`src/rtl/mmio_bridge.sv`:
```
// Address decoder between the CPU data port and dmem, with the Tetris peripherals
// (key-event FIFO, gravity timer, score register) mapped into the top page.
module mmio_bridge #(
   parameter int          KEY_DEPTH     = 4,
   parameter logic [31:0] TIMER_DEFAULT = 32'd1000000,
   parameter logic [11:0] MMIO_BASE     = 12'hF00
) (
   input  logic        clock,
   input  logic        reset,
   input  logic [11:0] cpu_addr,
   input  logic [31:0] cpu_wdata,
   input  logic        cpu_wren,
   input  logic        cpu_strobe,
   output logic [31:0] cpu_rdata,
   output logic [11:0] dmem_addr,
   output logic [31:0] dmem_data,
   output logic        dmem_wren,
   input  logic [31:0] dmem_q,
   input  logic        key_valid,
   input  logic [7:0]  key_code,
   output logic        tick,
   output logic [31:0] score
);
   localparam int PW = $clog2(KEY_DEPTH);
   localparam int CW = PW + 1;
   localparam logic [CW-1:0] FULL_COUNT = CW'(KEY_DEPTH);

   localparam logic [11:0] OFF_KEY_STATUS   = 12'd0;
   localparam logic [11:0] OFF_KEY_DATA     = 12'd1;
   localparam logic [11:0] OFF_TIMER_PERIOD = 12'd2;
   localparam logic [11:0] OFF_TIMER_FLAG   = 12'd3;
   localparam logic [11:0] OFF_SCORE        = 12'd4;
   localparam logic [11:0] OFF_TIMER_COUNT  = 12'd5;

   logic [7:0]    key_mem [KEY_DEPTH];
   logic [PW-1:0] rd_ptr_reg, wr_ptr_reg;
   logic [CW-1:0] occ_reg;
   logic          ovf_reg;
   logic [31:0]   period_reg, count_reg, score_reg;
   logic          flag_reg, tick_reg;
   logic          region_reg;
   logic [31:0]   periph_rdata_reg, periph_rdata_next;

   logic        is_mmio;
   logic [11:0] offset;
   logic        rd_stb, wr_stb;
   logic        fifo_empty, fifo_full;
   logic        pop, push_ok, push_drop;
   logic        period_wr, expire;
   logic [4:0]  occ_ext;

   assign is_mmio    = (cpu_addr >= MMIO_BASE);
   assign offset     = cpu_addr - MMIO_BASE;
   assign rd_stb     = cpu_strobe & ~cpu_wren & is_mmio;
   assign wr_stb     = cpu_strobe & cpu_wren & is_mmio;
   assign fifo_empty = (occ_reg == '0);
   assign fifo_full  = (occ_reg == FULL_COUNT);
   assign pop        = rd_stb & (offset == OFF_KEY_DATA) & ~fifo_empty;
   // A pop in the same cycle frees the slot, so a push into a full FIFO still lands.
   assign push_ok    = key_valid & (~fifo_full | pop);
   assign push_drop  = key_valid & fifo_full & ~pop;
   assign period_wr  = wr_stb & (offset == OFF_TIMER_PERIOD);
   assign expire     = ~period_wr & (period_reg != '0) & (count_reg == period_reg - 32'd1);
   assign occ_ext    = 5'(occ_reg);

   assign dmem_addr = cpu_addr;
   assign dmem_data = cpu_wdata;
   assign dmem_wren = cpu_wren & cpu_strobe & ~is_mmio;
   assign cpu_rdata = region_reg ? periph_rdata_reg : dmem_q;
   assign tick      = tick_reg;
   assign score     = score_reg;

   always_comb begin
      periph_rdata_next = '0;
      case (offset)
         OFF_KEY_STATUS:   periph_rdata_next = {24'd0, ovf_reg, 2'b00, occ_ext[3:0], ~fifo_empty};
         OFF_KEY_DATA:     periph_rdata_next = fifo_empty ? 32'd0 : {24'd0, key_mem[rd_ptr_reg]};
         OFF_TIMER_PERIOD: periph_rdata_next = period_reg;
         OFF_TIMER_FLAG:   periph_rdata_next = {31'd0, flag_reg};
         OFF_SCORE:        periph_rdata_next = score_reg;
         OFF_TIMER_COUNT:  periph_rdata_next = count_reg;
         default:          periph_rdata_next = '0;
      endcase
   end

   always_ff @(posedge clock) begin
      if (push_ok) begin
         key_mem[wr_ptr_reg] <= key_code;
      end
   end

   always_ff @(posedge clock) begin
      if (reset) begin
         rd_ptr_reg       <= '0;
         wr_ptr_reg       <= '0;
         occ_reg          <= '0;
         ovf_reg          <= 1'b0;
         region_reg       <= 1'b0;
         periph_rdata_reg <= '0;
      end else begin
         region_reg       <= is_mmio;
         periph_rdata_reg <= periph_rdata_next;
         if (pop) begin
            rd_ptr_reg <= rd_ptr_reg + 1'b1;
         end
         if (push_ok) begin
            wr_ptr_reg <= wr_ptr_reg + 1'b1;
         end
         if (push_ok & ~pop) begin
            occ_reg <= occ_reg + 1'b1;
         end else if (pop & ~push_ok) begin
            occ_reg <= occ_reg - 1'b1;
         end
         // A drop in the same cycle as the status read keeps the new overflow visible.
         if (push_drop) begin
            ovf_reg <= 1'b1;
         end else if (rd_stb & (offset == OFF_KEY_STATUS)) begin
            ovf_reg <= 1'b0;
         end
      end
   end

   always_ff @(posedge clock) begin
      if (reset) begin
         period_reg <= TIMER_DEFAULT;
         count_reg  <= '0;
         flag_reg   <= 1'b0;
         tick_reg   <= 1'b0;
         score_reg  <= '0;
      end else begin
         if (period_wr) begin
            period_reg <= cpu_wdata;
            count_reg  <= '0;
            tick_reg   <= 1'b0;
         end else if (period_reg == '0) begin
            count_reg <= '0;
            tick_reg  <= 1'b0;
         end else if (expire) begin
            count_reg <= '0;
            tick_reg  <= 1'b1;
         end else begin
            count_reg <= count_reg + 32'd1;
            tick_reg  <= 1'b0;
         end
         if (expire) begin
            flag_reg <= 1'b1;
         end else if (wr_stb & (offset == OFF_TIMER_FLAG)) begin
            flag_reg <= 1'b0;
         end
         if (wr_stb & (offset == OFF_SCORE)) begin
            score_reg <= cpu_wdata;
         end
      end
   end
endmodule
```
`config.mk`:
```
export PLATFORM = ihp-sg13g2
export DESIGN_NAME = mmio_bridge
export DESIGN_NICKNAME = d
export VERILOG_FILES = /design/src/rtl/mmio_bridge.sv
export SDC_FILE = /design/constraint.sdc
export NUM_CORES = 1
export LEC_CHECK = 0
export ABC_AREA = 1
export BUFFER_PORTS_ARGS = -buffer_cell sg13g2_buf_2
export CAP_MARGIN = 0
export CORE_MARGIN = 20
export CORE_UTILIZATION = 50
export CTS_BUF_LIST = sg13g2_buf_8
export CTS_CLUSTER_DIAMETER = 30
export DETAILED_ROUTE_END_ITERATION = 7
export GPL_TIMING_DRIVEN = 0
export PLACE_DENSITY = 0.74
export SYNTH_ARGS = -nofsm -noshare
export SYNTH_HDL_FRONTEND = slang
export SYNTH_SLANG_ARGS = --single-unit
```
`constraint.sdc`:
```
create_clock -name clock -period 4.59 [get_ports clock]
set_clock_uncertainty 0.1 [all_clocks]
set_input_delay 0.2295 -clock clock [delete_from_list [all_inputs] [get_ports clock]]
set_output_delay 0.2295 -clock clock [all_outputs]
set_load 0.005 [all_outputs]
```
# Word level (Yosys, flattened, before mapping)
# Memories as Yosys holds them, arrays and structs flattened. A register that Yosys moved wholly into a read port is not among the register bits.
# Cells that the tools add are included.
[totals]
reg_bits = 139
latchBits = 0
ramBits = 32
rom_bits = 0
input_bits = 89
output_inout_bits = 110
word_cells = 76
n_memories = 1
[classes]
addsub = 7
multipliers = 0
div = 0
n_lt_le_gt_ge = 1
eq_ne = 7
n_shift = 0
n_mux = 14
n_bitwise = 26
n_reduce_logical = 9
[mem_list]
columns = ["memory", "depth", "word_bits", "rd", "rd_ports_with_merged_regs", "write_ports", "line", "rtl"]
rows = [
  ["key_mem", 4, 8, 1, 1, 1, "35", "logic [7:0] key_mem [KEY_DEPTH];"],
]
[ops]
columns = ["op", "n"]
rows = [
  ["32-bit case mux with 6 select lines", 1],
  ["32-bit by 1-bit adder with 32-bit output (second input constant)", 1],
  ["32-bit equality test", 1],
  ["32-bit zero test", 1],
  ["32-bit 2-to-1 mux", 1],
  ["32-bit nonzero test", 1],
  ["32-bit by 1-bit subtractor with 32-bit output (second input constant)", 1],
  ["12-bit by 2-bit equality test with 1-bit output (second input constant)", 2],
  ["12-bit by 3-bit equality test with 1-bit output (second input constant)", 2],
  ["1-bit bitwise AND", 18],
  ["12-bit by 1-bit equality test with 1-bit output (second input constant)", 1],
  ["12-bit greater-or-equal comparator (second input constant)", 1],
  ["12-bit zero test", 1],
  ["12-bit subtractor (second input constant)", 1],
  ["8-bit 2-to-1 mux", 1],
  ["1-bit 2-to-1 mux", 7],
  ["1-bit NOT", 7],
  ["3-bit 2-to-1 mux", 2],
  ["2-bit nonzero test", 3],
  ["2-bit by 1-bit adder with 2-bit output (second input constant)", 2],
  ["2-bit 2-to-1 mux", 2],
  ["4-bit OR reduction", 1],
  ["3-bit by 1-bit adder with 3-bit output (second input constant)", 1],
  ["3-bit equality test (second input constant)", 1],
  ["other kinds (4)", 4],
]

# Depth between registers and ports, before layout
# Gate-level depths: netlist of run 1.
[depth]
depth_word = 11
depth_mapped = 27
depth_no_buf = 24

# Least setup slack after synthesis of run 1
# Ideal clock, no wire load.
[synth_path]
path_type = "reg-to-reg"
start = "reg period_reg[0]"
end = "reg count_reg[24]"
arrival_ps = 2497
required_ps = 4369
path_slack_ps = 1873
path_stages_with_launch = 26
path_buffers = 3
period_less_slack_ps = 2717
path_cell_list = "dfrbpq_1 > nor2_2 > nand3_1 > nor2_2 > nand4_1 > nor2_2 > nand2_2 > nor2_2 > nand2_1 > inv_1 > nand2_2 > nor2_2 > inv_2 > nor2_1 > nand2_2 > nor2_1 > nand3_1 > nand2_1 > xnor2_1 > nand3b_1 > nor3_1 > buf_2 > nand2b_1 > buf_4 > buf_8 > nor2_1"
[synth_between]
elab_chain_len = 4
elab_cells_between_ends = 7
[synth_lines]
columns = ["item", "line", "rtl"]
rows = [
  ["from (decl)", "39", "logic [31:0] period_reg, count_reg, score_reg;"],
  ["from (signal assigned)", "132", "period_reg <= cpu_wdata;"],
  ["32-bit by 1-bit subtractor with 32-bit output or 32-bit nonzero test (tied branches)", "63", "assign expire = ~period_wr & (period_reg != '0) & (count_reg == period_reg - 32'd1);"],
  ["32-bit equality test or 1-bit bitwise AND (tied branches)", "63", ""],
  ["1-bit bitwise AND", "63", ""],
  ["4-bit OR reduction (no source line) (*)", "n/a", ""],
  ["to (signal assigned)", "142", "count_reg <= count_reg + 32'd1;"],
  ["to (decl)", "39", ""],
]
# Mark *: on every way between the ends. The rest lies on a longest branch, timed or not.
# A chain may end at the register's enable or synchronous reset.

# Final worst setup path of run 1
# Ends and elaborated chain as after synthesis.

==> impl_metrics.yaml, run 1 <==
outcome:
  outcome: "finished with violations"
  violations: "max-fanout violations"
critical_path:
  crit_start: "period_reg[0]$_SDFFE_PP0P_"
  crit_arrival_ns: 3.89
  endpoint_kind: "flop"
  worstSetupPathType: "reg -> reg"
  start_kind: "flop"
  r2r-start: "period_reg[0]$_SDFFE_PP0P_"
  cp-endpoint: "count_reg[24]$_SDFF_PP0_"
  reg2regPathDepth: 27
  cp_max_fo: 8
  r2r_setup_slack_ns: 0.78
  worst_r2r_endpoint: "count_reg[24]$_SDFF_PP0_"
  required_ns: 4.67
yosys:
  syn_area_mm2: 0.0169
  netlist-cell-type-count: 31
  ys_top_cells_by_area: "dfrbpq_1 (50%), o21ai_1 (6.5%), a21oi_1 (6.3%), nand2_1 (5.7%), buf_1 (4.5%)"
  synth_top_area_share_pct: 50.0
  synth_ff_type: "dfrbpq_1"
  ys.warnings.count: 1
  yosysSeqAreaShare_pct: 50.0
  ys_ff_latch: 173
  yosysMostFrequentCell: "dfrbpq_1"
  synth.top_cells.by_count: "dfrbpq_1 (173), nand2_1 (134), inv_1 (127)"
  synth_cells: 1129
  syn_avg_cell_area_um2: 15.0
  netlist.top_cell.by_area: "dfrbpq_1"
clocking:
  cts_tree: "done"
  postCtsHoldBufs: 1
  clkTransAtPathRegs_ns: 0.03
  cts_resized: 0
  root_buffer: "buf_8"
  cts_setup_buffers: 0
  numCtsBuffers: 49
  clk_latency_ns: 0.31
  cts_buffer_depth: 3
  cts.sinks: 173
  cts_max_level: 5
final_layout:
  syn_to_final_growth_pct: 27.2
  stdcell_count: 1607
  fill_cells: 1686
  final_nets: 1685
  antenna_cells: 0
  stdcell_area_mm2: 0.0215
  final_layout_size_suffix_gt1_share_pct: 16.8
drt:
  wl_per_cell_um: 25.8
  ant_nets: 0
  viasPerCell: 5.53
  wl_mm: 41.5
  num_vias: 8880
  route.detailed.drc: 0
  first_pass_iters: 5
  drt-initial-drc-count: 496
sta:
  hold_viol: 0
  rsz0062_at_grt: "no"
  fin_tns_setup_ns: 0
  drv_slew: 0
  max_freq_mhz: 263
  tightest_slew_ns: 0.333
  setup_violations: 0
  finalCritPeriodShare_pct: 82.9
  layout_setup_ws_ns: 0.783
  drv_fanout: 1
  slew_headroom_pct: 86.7
  period_needed_ns: 3.81
floorplanning:
  initial_core_util_pct: 51.9
  die_h_um: 224
  core_mm2: 0.0327
  taps: 0
  dieWidth_um: 224
  dieArea_mm2: 0.0502
  num_rows: 47
  io_pins: 199
worst_hold_path:
  min_path_cells: 3
  worst_hold_path_type: "in -> reg"
global_route:
  grt_pass1_wl_mm: 62.5
  grt_max_degree: 17
  grt_usage_pct: 10.8
  grt_overflow: 0
  antenna_found_initial: 0
  grt_pass1_vias: 8844
placement:
  postPlaceCellArea_mm2: 0.0203
  dp_hpwl_mm: 33.8
  dp_cells: 1544
  place_ws_ns: 0.856
  portBuffers: 197
  finalWeightedCongestion: 0.591
job:
  drv_cap: 0
power:
  irDropWorstVdd_mv: 2.98
  powerDensity_mw_per_mm2: 168
  cellLeakagePower_nw: 809
## layout by cell type, fill, tap and decap left out, drive strengths merged, types with 12 or more instances in the layout
cell    count
dfrbpq    173
a21oi     118
nor4       25
mux2       32
nor2       88
inv       141
nand2b     23
xnor2      42
buf       401
tiehi     173
o21ai     122
and2       12
nand2     139
nor3       22
nand4      15
a22oi      31
nand3      24
## power breakdown
group	total, mW	internal [mW]	switching [mW]
combinational	0.208	0.0945	0.113
clock	1.26	0.790	0.464
sequential	2.15	2.13	0.0248
total	3.62	3.01	0.603
## worst min-delay path by stage
stage | endpoint | slack, ns | start
after global placement | key_mem[1][7]$_DFFE_PP_ | 0.17 | key_mem[1][7]$_DFFE_PP_
final | period_reg[29]$_SDFFE_PP0P_ | 0.05 | cpu_wdata[29]
after CTS | score[5]$_SDFFE_PP0P_ | 0.03 | cpu_wdata[5]
after floorplan | key_mem[0][1]$_DFFE_PP_ | 0.17 | key_mem[0][1]$_DFFE_PP_
after global routing | period_reg[29]$_SDFFE_PP0P_ | 0.02 | cpu_wdata[29]
after detailed placement | key_mem[0][7]$_DFFE_PP_ | 0.18 | key_mem[0][7]$_DFFE_PP_
## cell families after synthesis
logic type,Yosys count,synth area share (%)
buffers and inverters,237,9.05
AOI/OAI and AO/OA,279,15.5
other,1,0.0429
xor gates and xnor gates,46,3.94
DFF,173,50.0
and+or+nand+nor,361,18.0
muxes,32,3.43
## layout make-up
cell class	count	area, um2	share of cell area, %
Sequential cell	173	8480	39.3
Timing Repair Buffer	244	2140	9.92
Clock inverter	13	70.8	0.328
Clock buffer	49	1160	5.36
Tie cell	173	1260	5.83
Inverter	128	699	3.24
Multi-Input combinational cell	718	6920	32.1
Buffer	109	835	3.87
## metal layers
metal / wire length (um) / part of all wire (%) / global-route usage (%)
Metal5: 42 / 0.10 / 0
Metal4: 1890 / 4.5 / 0.443
Metal3: 17800 / 43 / 16.7
Metal2: 21800 / 52 / 27.3
## worst max-delay path, cell delays in order, from the launching register on
cell and delay, ns:
dfrbpq_1 0.24, nor2_2 0.11, nand3_1 0.21, nor2_2 0.12
nand4_1 0.22, nor2_2 0.12, nand2_2 0.11, nor2_2 0.11
nand2_1 0.11, inv_1 0.09, nand2_2 0.08, nor2_2 0.11
inv_2 0.07, nor2_1 0.14, nand2_2 0.10, nor2_1 0.13
nand3_1 0.12, nand2_1 0.08, a21oi_1 0.07, nand3b_1 0.15
nor3_1 0.17, buf_2 0.14, buf_1 0.21, nand2b_1 0.12
buf_4 0.11, buf_8 0.08, buf_1 0.19, nor2_1 0.08
## stage by stage
stage,util [%],hold slack [ns],power (mW)
2_1_floorplan,-,0.166,2.28
3_3_place_gp,61.2,0.175,2.36
3_5_place_dp,62.2,0.179,2.38
4_1_cts,66.0,0.0276,3.62
5_1_grt,66.0,0.0161,3.71
6_report,66.0,0.0457,3.62
(Power assumes the default switching activity.)
==> run 2, diff against run 1 <==
Settings changed: PLACE_DENSITY 0.74 to 0.77.
Clock period 4.59 ns to 3.3 ns, I/O delays scaled along.
==> run 2 against run 1 <==
- the run still ends with max-fanout violations unresolved
- count of clock-buffer cells in the layout did not move
- sequential power rose by 40%
- sequential share of layout area fell by 1.5 points
- register-to-register slack got worse by 0.62 ns
- highest routed layer unchanged
==> impl_metrics.yaml, run 2 (same netlist as run 1, synthesis figures left out) <==
outcome:
  outcome: "finished with violations"
  violations: "max-fanout violations"
critical_path:
  crit_family: "simple AND/OR/NAND/NOR gates"
  cp_slowest_cell: "dfrbpq_2"
  endpoint_kind: "flop"
  crit_top_cell: "buf_1"
  crit_arrival_ns: 3.22
  worstSetupPathType: "reg -> reg"
  cp_max_fo: 8
  cp.buffers_inverters: 11
  start_kind: "flop"
  slowest_delay_ns: 0.20
  required_ns: 3.38
drt:
  wl_mm: 42.1
  num_vias: 9119
  ant_nets: 0
  viasPerCell: 5.47
  wl_metal2_mm: 22.6
  drt-initial-drc-count: 520
  route.detailed.drc: 0
  first_pass_iters: 5
  wl_metal4_mm: 1.97
  wl_per_cell_um: 25.3
  metal3_length_mm: 17.5
placement:
  dp_hpwl_mm: 33.4
  finalWeightedCongestion: 0.589
  portBuffers: 197
power:
  cellLeakagePower_nw: 765
  irDropWorstVdd_mv: 3.83
  powerDensity_mw_per_mm2: 225
sta:
  setup_violations: 0
  drv_fanout: 1
  tightest_slew_ns: 0.342
  hold_viol: 0
  period_needed_ns: 3.14
  slew_headroom_pct: 86.4
  finalCritPeriodShare_pct: 95.0
  fin_tns_setup_ns: 0
  drv_slew: 0
  max_freq_mhz: 319
clocking:
  cts.sinks: 173
  clkTransAtPathRegs_ns: 0.03
  cts_tree: "done"
  cts_max_level: 5
  clk_latency_ns: 0.31
  cts_buffer_depth: 3
  root_buffer: "buf_8"
  numCtsBuffers: 49
global_route:
  grt_max_degree: 17
  grt_overflow: 0
  antenna_found_initial: 0
  grt_pass1_vias: 9029
  grt_pass1_wl_mm: 63.4
  grt_usage_pct: 10.9
worst_hold_path:
  worst_hold_path_type: "in -> reg"
floorplanning:
  taps: 0
  core_mm2: 0.0327
  initial_core_util_pct: 51.9
  io_pins: 199
  die_h_um: 224
  dieWidth_um: 224
  dieArea_mm2: 0.0502
  num_rows: 47
job:
  drv_cap: 0
final_layout:
  syn_to_final_growth_pct: 32.4
  antenna_cells: 0
  final_common_cell: "buf_2"
  final_layout_size_suffix_gt1_share_pct: 17.1
  final_nets: 1744
  final_cell_mix: "buf_2 (200), tiehi (173), dfrbpq_1 (171), buf_1 (167), inv_1 (139)"
  final_util_pct: 68.6
-- run 2: final timing paths --
kind	start	cells after the start	to	slack [ns]
worst max-delay path	period_reg[1]$_SDFFE_PP0P_	28	count_reg[18]$_SDFF_PP0_	0.16
worst min register to register	key_mem[2][1]$_DFFE_PP_	2	key_mem[2][1]$_DFFE_PP_	0.19
worst max register to register	period_reg[1]$_SDFFE_PP0P_	28	count_reg[18]$_SDFF_PP0_	0.16
worst min-delay path	cpu_wdata[11]	3	score[11]$_SDFFE_PP0P_	0.01
-- run 2: power by group --
| part | total (mW) | switching [mW] | internal, mW |
|---|---|---|---|
| combinational | 0.319 | 0.162 | 0.157 |
| sequential | 3.00 | 0.0334 | 2.96 |
| clock | 1.72 | 0.620 | 1.10 |
-- run 2: metal layers --
metal | global-route usage (%) | part of all wire (%) | up-vias
Metal3 | 16.4 | 41 | 282
Metal2 | 28.0 | 54 | 4089
Metal5 | 0 | 0.13 | -
Metal1 | - | - | 4743
Metal4 | 0.417 | 4.7 | 5
-- run 2: timing repair --
item | 4_1_cts | 5_1_grt
hold endpoints to repair | 75 | 0
setup buffers | 9 | 13
setup endpoints to repair | 25 | 23
hold buffers | 39 | 0
gates resized for setup | 7 | 11
pin swaps | 2 | 17
gates cloned | 0 | 0
-- run 2: area by class of cell --
cell class	instances	area, um2
timing repair buffer	303	2950
multi-input combinational	718	6960
clock inverter	13	70.8
inverter	128	700
sequential	173	8480
tie	173	1260
clock buffer	49	1160
buffer	109	844
fill	1652	10200
-- run 2: tightest hold or removal path, stage by stage --
cell and delay [ns]:
buf_2 0.07, o21ai_1 0.10, a21oi_1 0.04
-- run 2: through the flow --
step / total power, mW / area, um2 / instances / setup slack, ns / hold slack [ns]
2_1_floorplan: 3.17 / 18200 / 1301 / 0.583 / 0.166
3_3_place_gp: 3.28 / 20000 / 1498 / 0.0572 / 0.176
3_5_place_dp: 3.30 / 20300 / 1544 / -0.425 / 0.181
4_1_cts: 5.04 / 22300 / 1654 / 0.0117 / 0.00249
5_1_grt: 5.18 / 22400 / 1666 / -0.0185 / 0.00114
6_report: 5.03 / 22400 / 1666 / 0.164 / 0.0138
==> run 3, diff against run 2 <==
Settings changed: CORE_ASPECT_RATIO set to 0.8, CORE_UTILIZATION 50 to 52, PLACE_DENSITY 0.77 to 0.8.
==> run 3 against run 2 <==
- the flow still finishes with violations (max-fanout violations)
- first-iteration DRC count decreased by 8.7%
- critical path depth decreased by 11
- routed wire length increased by 3.9%
- global-route usage increased by 0.62 points
- sequential power about the same
- power increased by 0.53%
- setup slack improved by 0.013 ns
- critical path type unchanged
==> impl_metrics.yaml, run 3 (same netlist as run 1, synthesis figures left out) <==
placement:
  dp_hpwl_mm: 34.0
  place_ws_ns: -0.432
  portBuffers: 197
  finalWeightedCongestion: 0.568
job:
  drv_cap: 0
floorplanning:
  num_rows: 41
  core_mm2: 0.0312
  initial_core_util_pct: 54.2
  taps: 0
  die_h_um: 201
  io_pins: 199
  dieArea_mm2: 0.0487
  dieWidth_um: 242
sta:
  drv_slew: 0
  period_needed_ns: 3.12
  slew_headroom_pct: 86.8
  hold_viol: 0
  setup_violations: 0
  max_freq_mhz: 320
  finalCritPeriodShare_pct: 94.6
  drv_fanout: 1
  tightest_slew_ns: 0.331
  layout_setup_ws_ns: 0.177
final_layout:
  final_cell_mix: "buf_2 (199), tiehi (173), dfrbpq_1 (171), buf_1 (162), inv_1 (139)"
  syn_to_final_growth_pct: 32.1
  final_nets: 1740
  final_layout_size_suffix_gt1_share_pct: 17.0
  final_common_cell: "buf_2"
  multi_input_area_mm2: 0.00695
  regArea_mm2: 0.00848
  antenna_cells: 0
  fill_cells: 1448
power:
  cellLeakagePower_nw: 697
  total_power_mw: 5.06
  powerDensity_mw_per_mm2: 226
  irDropWorstVdd_mv: 8.33
outcome:
  violations: "max-fanout violations"
  outcome: "finished with violations"
worst_hold_path:
  worst_hold_path_type: "in -> reg"
clocking:
  cts_max_level: 5
  cts.sinks: 173
  numCtsBuffers: 49
  cts_tree: "done"
  clkTransAtPathRegs_ns: 0.03
  cts_buffer_depth: 3
  clk_latency_ns: 0.31
  root_buffer: "buf_8"
global_route:
  grt_usage_pct: 11.5
  antenna_found_initial: 0
  grt_pass1_vias: 9037
  grt_pass1_wl_mm: 63.7
  grt_max_degree: 17
  grt_overflow: 0
critical_path:
  endpoint_kind: "flop"
  worstSetupPathType: "reg -> reg"
  crit_arrival_ns: 3.21
  required_ns: 3.39
  start_kind: "flop"
  cp_max_fo: 5
drt:
  viasPerCell: 5.51
  drt-initial-drc-count: 475
  ant_nets: 0
  num_vias: 9155
  route.detailed.drc: 0
  wl_per_cell_um: 26.3
  wl_mm: 43.8
  first_pass_iters: 5
## run 3: final timing paths
kind | start | to | slack, ns | cells after the start
setup / recovery | count_reg[1]$_SDFF_PP0_ | count_reg[29]$_SDFF_PP0_ | 0.18 | 17
hold / removal | key_code[1] | key_mem[1][1]$_DFFE_PP_ | 0.01 | 3
setup reg to reg | count_reg[1]$_SDFF_PP0_ | count_reg[29]$_SDFF_PP0_ | 0.18 | 17
hold reg to reg | key_mem[0][1]$_DFFE_PP_ | key_mem[0][1]$_DFFE_PP_ | 0.19 | 2
## run 3: layout make-up
cell class / count / share of cell area [%]
sequential: 173 / 37.9
multi-input combinational: 718 / 31.0
timing repair buffer: 299 / 13.1
tie: 173 / 5.61
clock buffer: 49 / 5.16
buffer: 109 / 3.77
inverter: 128 / 3.13
clock inverter: 13 / 0.316
## run 3: worst max-delay path: stages (launching register included)
cell	delay [ns]
dfrbpq_1	0.25
nand2_2	0.10
nor3_2	0.13
nand4_1	0.23
nor3_2	0.19
nand4_1	0.26
nor3_2	0.18
nand4_1	0.27
nor3_2	0.20
nand4_1	0.16
buf_4	0.12
nor3_2	0.17
nand4_1	0.17
buf_4	0.13
nor2_2	0.10
nand2_2	0.06
xor2_1	0.11
nor2_2	0.06
## run 3: power by group
part	total (mW)	internal [mW]	switching, mW
Clock	1.74	1.10	0.642
Sequential	3.00	2.96	0.0343
Combinational	0.323	0.157	0.166
## run 3: timing repair
| action | in CTS | in global routing |
|---|---|---|
| endpoints found under the hold margin | 82 | 0 |
| setup buffers | 2 | 14 |
| hold buffers | 40 | 0 |
| gates resized for setup | 5 | 10 |
| setup endpoints to repair | 25 | 23 |
| pin swaps | 1 | 12 |
## run 3: through the flow
step	hold slack [ns]	util, %	TNS (ns)	std cells	area [um2]
floorplan	0.166	-	0	1301	18200
global placement	0.176	63.9	0	1498	20000
detailed placement	0.180	65.0	-5.61	1544	20300
CTS	0.000124	71.1	0	1648	22200
global route	0.00352	71.6	-0.0304	1662	22400
finish	0.0133	71.6	0	1662	22400
## run 3: metal layers
layer / vias up / global-route usage, % / wire length, um
Metal5: - / 0 / 82
Metal4: 8 / 0.174 / 1850
Metal3: 309 / 19.7 / 20600
Metal2: 4106 / 27.0 / 21200
Metal1: 4732 / - / -
